<file path="config.mk">
export PLATFORM = asap7
export DESIGN_NAME = delay_step_controller
export DESIGN_NICKNAME = d
export VERILOG_FILES = /design/src/rtl/delay_step_controller.sv
export SDC_FILE = /design/constraint.sdc
export NUM_CORES = 1
export LEC_CHECK = 0
export BUFFER_PORTS_ARGS = -buffer_cell BUFx4_ASAP7_75t_R
export CORE_ASPECT_RATIO = 1.2
export CORE_MARGIN = 1.2
export CORE_UTILIZATION = 25
export CORNER = TC
export DETAILED_ROUTE_END_ITERATION = 8
export GPL_TIMING_DRIVEN = 1
export PLACE_DENSITY = 0.53
export SLEW_MARGIN = 20
export SYNTH_ARGS = -nofsm -noshare
export SYNTH_HDL_FRONTEND = slang
export SYNTH_SLANG_ARGS = --single-unit
export TNS_END_PERCENT = 30
</file>
<file path="constraint.sdc">
# times in ps, capacitances in fF
create_clock -name Clock -period 550 [get_ports Clock]
set_input_delay 27.5 -clock Clock [delete_from_list [all_inputs] [get_ports Clock]]
set_output_delay 27.5 -clock Clock [all_outputs]
set_load 10 [all_outputs]
</file>
<file path="src/rtl/delay_step_controller.sv">
// delay_step_controller: sequences NumberOfSteps delay/step cycles against an external delay timer.
// Ports: Clock (rising edge), Resetn (async, active-low), Run (level enable / abort),
//   Timeout (one-cycle timer pulse), StartDelay (timer enable; 0 clears it),
//   Step (one-cycle pulse per accepted Timeout), StepCount (steps issued this run),
//   Done (sequence complete), Busy (ARM/WAIT/STEP), Error (watchdog fault).
// Optional feature: define DELAY_WATCHDOG_EN to fault when WAIT lasts WatchdogLimit cycles.
module delay_step_controller #(
  parameter int NumberOfSteps = 10,
  parameter int CountBits     = 4,
  parameter int WatchdogLimit = 50000000,
  parameter int WatchdogBits  = 26
) (
  input  logic                 Clock,
  input  logic                 Resetn,
  input  logic                 Run,
  input  logic                 Timeout,
  output logic                 StartDelay,
  output logic                 Step,
  output logic [CountBits-1:0] StepCount,
  output logic                 Done,
  output logic                 Busy,
  output logic                 Error
);
  typedef enum logic [2:0] {IDLE, ARM, WAIT, STEP, DONE, FAULT} state_t;
  state_t state;
`ifdef DELAY_WATCHDOG_EN
  logic [WatchdogBits-1:0] wd;
`endif
  // Outputs are registered alongside the state so each one reflects the state being entered.
  always_ff @(posedge Clock or negedge Resetn) begin
    if (!Resetn) begin
      state      <= IDLE;
      StartDelay <= 1'b0;
      Step       <= 1'b0;
      StepCount  <= '0;
      Done       <= 1'b0;
      Busy       <= 1'b0;
      Error      <= 1'b0;
`ifdef DELAY_WATCHDOG_EN
      wd         <= '0;
`endif
    end else begin
      Step       <= 1'b0;
      StartDelay <= 1'b0;
      case (state)
        IDLE: if (Run) begin
          state     <= ARM;
          Busy      <= 1'b1;
          StepCount <= '0;
        end
        ARM: if (!Run) begin
          state     <= IDLE;
          Busy      <= 1'b0;
          StepCount <= '0;
        end else begin
          state      <= WAIT;
          StartDelay <= 1'b1;
`ifdef DELAY_WATCHDOG_EN
          wd         <= '0;
`endif
        end
        // Abort outranks Timeout, and Timeout outranks the watchdog limit.
        WAIT: if (!Run) begin
          state     <= IDLE;
          Busy      <= 1'b0;
          StepCount <= '0;
        end else if (Timeout) begin
          state     <= STEP;
          Step      <= 1'b1;
          StepCount <= StepCount + 1'b1;
        end
`ifdef DELAY_WATCHDOG_EN
        else if (wd == WatchdogBits'(WatchdogLimit - 1)) begin
          state <= FAULT;
          Busy  <= 1'b0;
          Error <= 1'b1;
        end else begin
          wd         <= wd + 1'b1;
          StartDelay <= 1'b1;
        end
`else
        else StartDelay <= 1'b1;
`endif
        // Always passing back through WAIT means a held Timeout yields one Step per entry.
        STEP: if (!Run) begin
          state     <= IDLE;
          Busy      <= 1'b0;
          StepCount <= '0;
        end else if (StepCount == CountBits'(NumberOfSteps)) begin
          state <= DONE;
          Busy  <= 1'b0;
          Done  <= 1'b1;
        end else begin
          state      <= WAIT;
          StartDelay <= 1'b1;
`ifdef DELAY_WATCHDOG_EN
          wd         <= '0;
`endif
        end
        DONE, FAULT: if (!Run) begin
          state     <= IDLE;
          Done      <= 1'b0;
          Error     <= 1'b0;
          StepCount <= '0;
        end
        default: state <= IDLE;
      endcase
    end
  end
endmodule

</file>
# After elaboration in Yosys (flattened, before gate mapping)
# Cells that the tools add are included.
[word_totals]
register_bits = 11
input_bits = 4
output_inout_bits = 9
wordCells = 62
[op_classes]
n_addsub = 1
n_eq_ne = 14
mux = 30
n_reduce_logical = 11
[op_table]
columns = ["op", "n"]
rows = [
  ["$mux W3", 6],
  ["$mux W4", 4],
  ["$pmux W3 S5", 1],
  ["$mux W1", 14],
  ["$ne A2 B2 Y1 const B", 6],
  ["$pmux W4 S3", 1],
  ["$reduce_and A4 Y1", 3],
  ["$eq A3 B2 Y1 const B", 2],
  ["$eq A3 B3 Y1 const B", 2],
  ["$ne A3 B3 Y1 const B", 2],
  ["$pmux W1 S3", 2],
  ["$reduce_bool A3 Y1", 2],
  ["$add A4 B1 Y4 const B", 1],
  ["$eq A4 B4 Y1 const B", 1],
  ["$reduce_or A2 Y1", 2],
  ["$reduce_or A4 Y1", 1],
  ["$eq A3 B1 Y1 const B", 1],
  ["$logic_not A3 Y1", 1],
  ["$reduce_and A3 Y1", 1],
  ["$mux W2", 1],
  ["$pmux W1 S2", 1],
  ["$reduce_bool A2 Y1", 1],
]

# Depth between registers and ports, before layout
[depth]
word_depth = 4
mapped_depth = 6
depth_no_buf = 5

# Worst setup path before layout
# OpenSTA, ideal clock, no wires.
[synth_path]
path_type = "register -> register"
start = "register StepCount[0]"
end = "register Busy"
setup_ps = 8.6
t_arrival_ps = 230.1
t_required_ps = 541.4
setup_slack_ps = 311.3
stages_incl_launch_ff = 6
n_path_buf = 0
period_less_slack_ps = 238.7
cell_sequence = "DFFASRHQNx1 -> INVx4 -> OR4x1 -> OR2x2 -> AO221x1 -> AO32x1"
[synth_via]
elab_chain_len = 3
[synth_rtl]
columns = ["item", "line", "text"]
rows = [
  ["start: declaration", "19", "output logic [CountBits-1:0] StepCount,"],
  ["start signal: assignment", "70", "StepCount <= StepCount + 1'b1;"],
  ["$eq A4 B4 Y1", "89", "end else if (StepCount == CountBits'(NumberOfSteps)) begin"],
  ["$ne A3 B3 Y1 (no line)", "-", ""],
  ["$reduce_and A4 Y1 (no line)", "-", ""],
  ["end signal: assignment", "65", "Busy <= 1'b0;"],
  ["end signal: assignment", "87", "Busy <= 1'b0;"],
  ["end signal: assignment", "91", "Busy <= 1'b0;"],
  ["end: declaration", "21", "output logic Busy,"],
]
# Every way passes these cells.
# A chain may end at the register's enable or synchronous reset.

# Worst setup path in the final report
[layout_path]
start = "register state[2]"
end = "register StepCount[3]"
[layout_via]
elab_chain_len = 4
word_cells_on_any_way = 13
cone_classes = "8 x eq/ne; 1 x mux; 4 x reduce/logical"
[layout_rtl]
columns = ["item", "line", "text"]
rows = [
  ["start: declaration", "25", "state_t state;"],
  ["start signal: assignment", "32", "state <= IDLE;"],
  ["start signal: assignment", "47", "state <= ARM;"],
  ["start signal: assignment", "52", "state <= IDLE;"],
  ["$eq A3 B3 Y1 (tied with other cells)", "45", "case (state)"],
  ["$reduce_or A4 Y1 (no line)", "-", ""],
  ["$ne A2 B2 Y1 (no line) or $reduce_bool A3 Y1 (tied branches)", "-", ""],
  ["$reduce_and A4 Y1 (no line)", "-", ""],
]
# Several ways; a longest one is shown, not always the timed one.

==> key figures <==
Die
  • Core area: 36.0 um^2
  • Die Height: 9.19 um
  • Initial Util: 26.6%
  • Row Count: 24
  • Chip width: 8.05 um
  • Die area: 74.0 um^2
  • Io pins: 13

Drt
  • Total Wirelength: 171 um
  • DR WL M4: 13 um
  • Max Used Layer: M5
  • Routed length on M2: 70 um
  • First-iteration detailed-routing DRC count: 31
  • M3 wire len: 78 um
  • DRT Pass-1 Iters: 2
  • ANT nets after route: 0
  • Detailed-route DRC error count: 0
  • Via/cell ratio: 4.66
  • Vias post-DR: 667
  • Wire per inst: 1.20 um

Final layout
  • Fillers: 193
  • Most frequent cells in the layout: 11 x DFFASRHQNx1, 11 x TIEHIx1, 11 x INVx1, 11 x BUFx4, 8 x AO21x1
  • Ant diodes: 0
  • Syn-to-layout area delta: 31.1%
  • Share of cells above drive strength 1: 33.7%
  • Final nets: 100

Setup path
  • Crit. End Element: register
  • WP data arrival: 283 ps
  • Startpoint Class: register
  • CP max FO: 8
  • R2r setup slk: 302 ps
  • Setup CP Type: reg2reg
  • CP required: 585 ps

Timing
  • Post-Route Hold Slack: 12.7 ps
  • Max Slew Vio Count: 0
  • Worst-margin pin slew: 90.9 ps
  • Fin Clk Skew: 2.30 ps
  • Fmax: 4030 MHz
  • # setup viols final: 0
  • Minimum clock period: 248 ps
  • Final Hold Viols: 0
  • Slew Limit Headroom: 71.6%
  • Fin crit share: 45.1%
  • Unrepaired setup endpoints after global routing: false
  • Setup_tns: 0 ps

Placement
  • Hpwl dp: 129 um
  • GPL Wtd Cong: 0.446
  • # port buffers: 11

Flow run
  • Max Cap Violations: 0

CTS
  • Clk slew on worst S/H paths: 21 ps
  • Num CTS Buffers: 3
  • # clock sinks: 11
  • CTS root buf: BUFx2
  • CTS tree: done
  • Max clock buf depth: 2
  • H-tree levels: 1
  • Clock latency at the later pin of the worst-skew pair: 40 ps
  • Setup repair bufs after CTS: 0

Yosys
  • Post-synth ARST share: 100%
  • #FFs+latches synth: 11
  • Cells after Synth: 72
  • Post-synthesis sequential area ratio: 43.5%
  • Prevailing post-synth register cell: DFFASRHQNx1
  • Yosys cell types: 28
  • Synth warn: 1
  • Synthesized cell area: 9.59 um^2
  • Syn Area/Cell: 0.133 um^2

Status
  • Status: finished clean

Power and ir drop
  • Cell Pwr Density: 3920 nW/um^2
  • Clk pwr share: 30.9%
  • VDD IR max: 1290 uV
  • Cell-internal power: 0.0000307 W
  • Combinational share of power: 31.0%
  • Flop pwr share: 38.1%
  • Sw power: 0.0000186 W
  • Total power draw: 0.0000493 W
  • Sw Ratio: 37.7%
  • P_leak: 9.02 nW

Global route
  • First-pass GRT wire length: 295 um
  • Total track usage: 3.06%
  • Total grt overflow: 0
  • Number of global-route vias before repair: 638
  • Largest net degree at the start of global routing: 12

Hold path
  • HP Class: in2async
==> power groups by stage <==
stage          Sequential, W  Combinational, W  Clock (W)
3_3_place_gp       0.0000192         0.0000150          0
6_report           0.0000188         0.0000153  0.0000152
2_1_floorplan      0.0000179         0.0000136          0
3_5_place_dp       0.0000192         0.0000150          0
5_1_grt            0.0000189         0.0000161  0.0000164
4_1_cts            0.0000188         0.0000154  0.0000156
==> area by class of cell <==
type | count | area (um^2) | share of cell area, %
tie cells | 12 | 0.525 | 4.17
flip-flops and latches | 11 | 4.17 | 33.1
multi-input cells | 41 | 4.23 | 33.6
repair buffers | 14 | 1.34 | 10.7
well taps | 48 | 1.40 | 11.1
inverters | 13 | 0.627 | 4.98
clock buffers | 4 | 0.292 | 2.32
==> logic make-up (layout without fill, tap and decap cells) <==
logic type / count (synthesis) / after routing / synth area share, %
other cells: 2 / 12 / 0.912
buf+inv: 18 / 31 / 11.6
compound gates: 19 / 19 / 20.8
simple gates: 21 / 21 / 21.6
xor+xnor: 1 / 1 / 1.67
flops: 11 / 11 / 43.5
==> routing by layer <==
metal / track usage [%] / vias to the layer above
M2: 6.70 / 365
M6: 0 / 0
M4: 1.09 / 7
M5: 1.98 / 0
M3: 5.28 / 25
M7: 0 / -
M1: - / 270
==> synthesized netlist by cell type, drive strengths merged, types with 2 or more instances <==
| cell type | count | share of area, % |
|---|---|---|
| AND2 | 3 | 3.3 |
| AND3 | 5 | 5.8 |
| AO21 | 8 | 7.3 |
| AO221 | 2 | 3.0 |
| AO32 | 3 | 3.6 |
| BUF | 5 | 5.0 |
| DFFASRHQN | 11 | 43 |
| INV | 13 | 6.5 |
| NAND2 | 4 | 3.6 |
| NOR2 | 2 | 1.8 |
| OA21 | 3 | 3.2 |
| OR2 | 3 | 3.0 |
| OR3 | 2 | 1.8 |
==> what timing repair did <==
action	in CTS	in global routing
hold endpoints to repair	11	0
hold buffers	3	0
gates resized for setup	0	0
==> worst paths after layout <==
check | startpoint | endpoint | cells after the start
max in group asynchronous | Resetn | Step | 4
hold reg to reg | Busy | Busy | 2
setup / recovery | state[2] | StepCount[3] | 5
setup reg to reg | state[2] | StepCount[3] | 5
hold / removal | Resetn | StepCount[2] | 3
min in group Clock | Timeout | Step | 2
==> per-stage QoR <==
step	std cells	setup slack [ps]	util, %	area, um^2
6_report	143	302	34.9	12.6
5_1_grt	143	294	34.9	12.6
4_1_cts	143	302	34.9	12.6
3_5_place_dp	136	306	33.5	12.1
3_3_place_gp	136	307	33.5	12.1
2_1_floorplan	82	311	-	10.0
==> worst max-delay path: stages (launching register included) <==
cell	delay, ps
DFFASRHQNx1	87
INVx1	32
AO21x1	28
AO221x1	40
AO21x1	26
AO32x1	30
==> registers in the layout (all words and copies together) (netlist names) <==
signal      cells
Busy            1
Done            1
StartDelay      1
Step            1
StepCount       4
state           3
No activity file was read; power rests on OpenSTA's default activity.
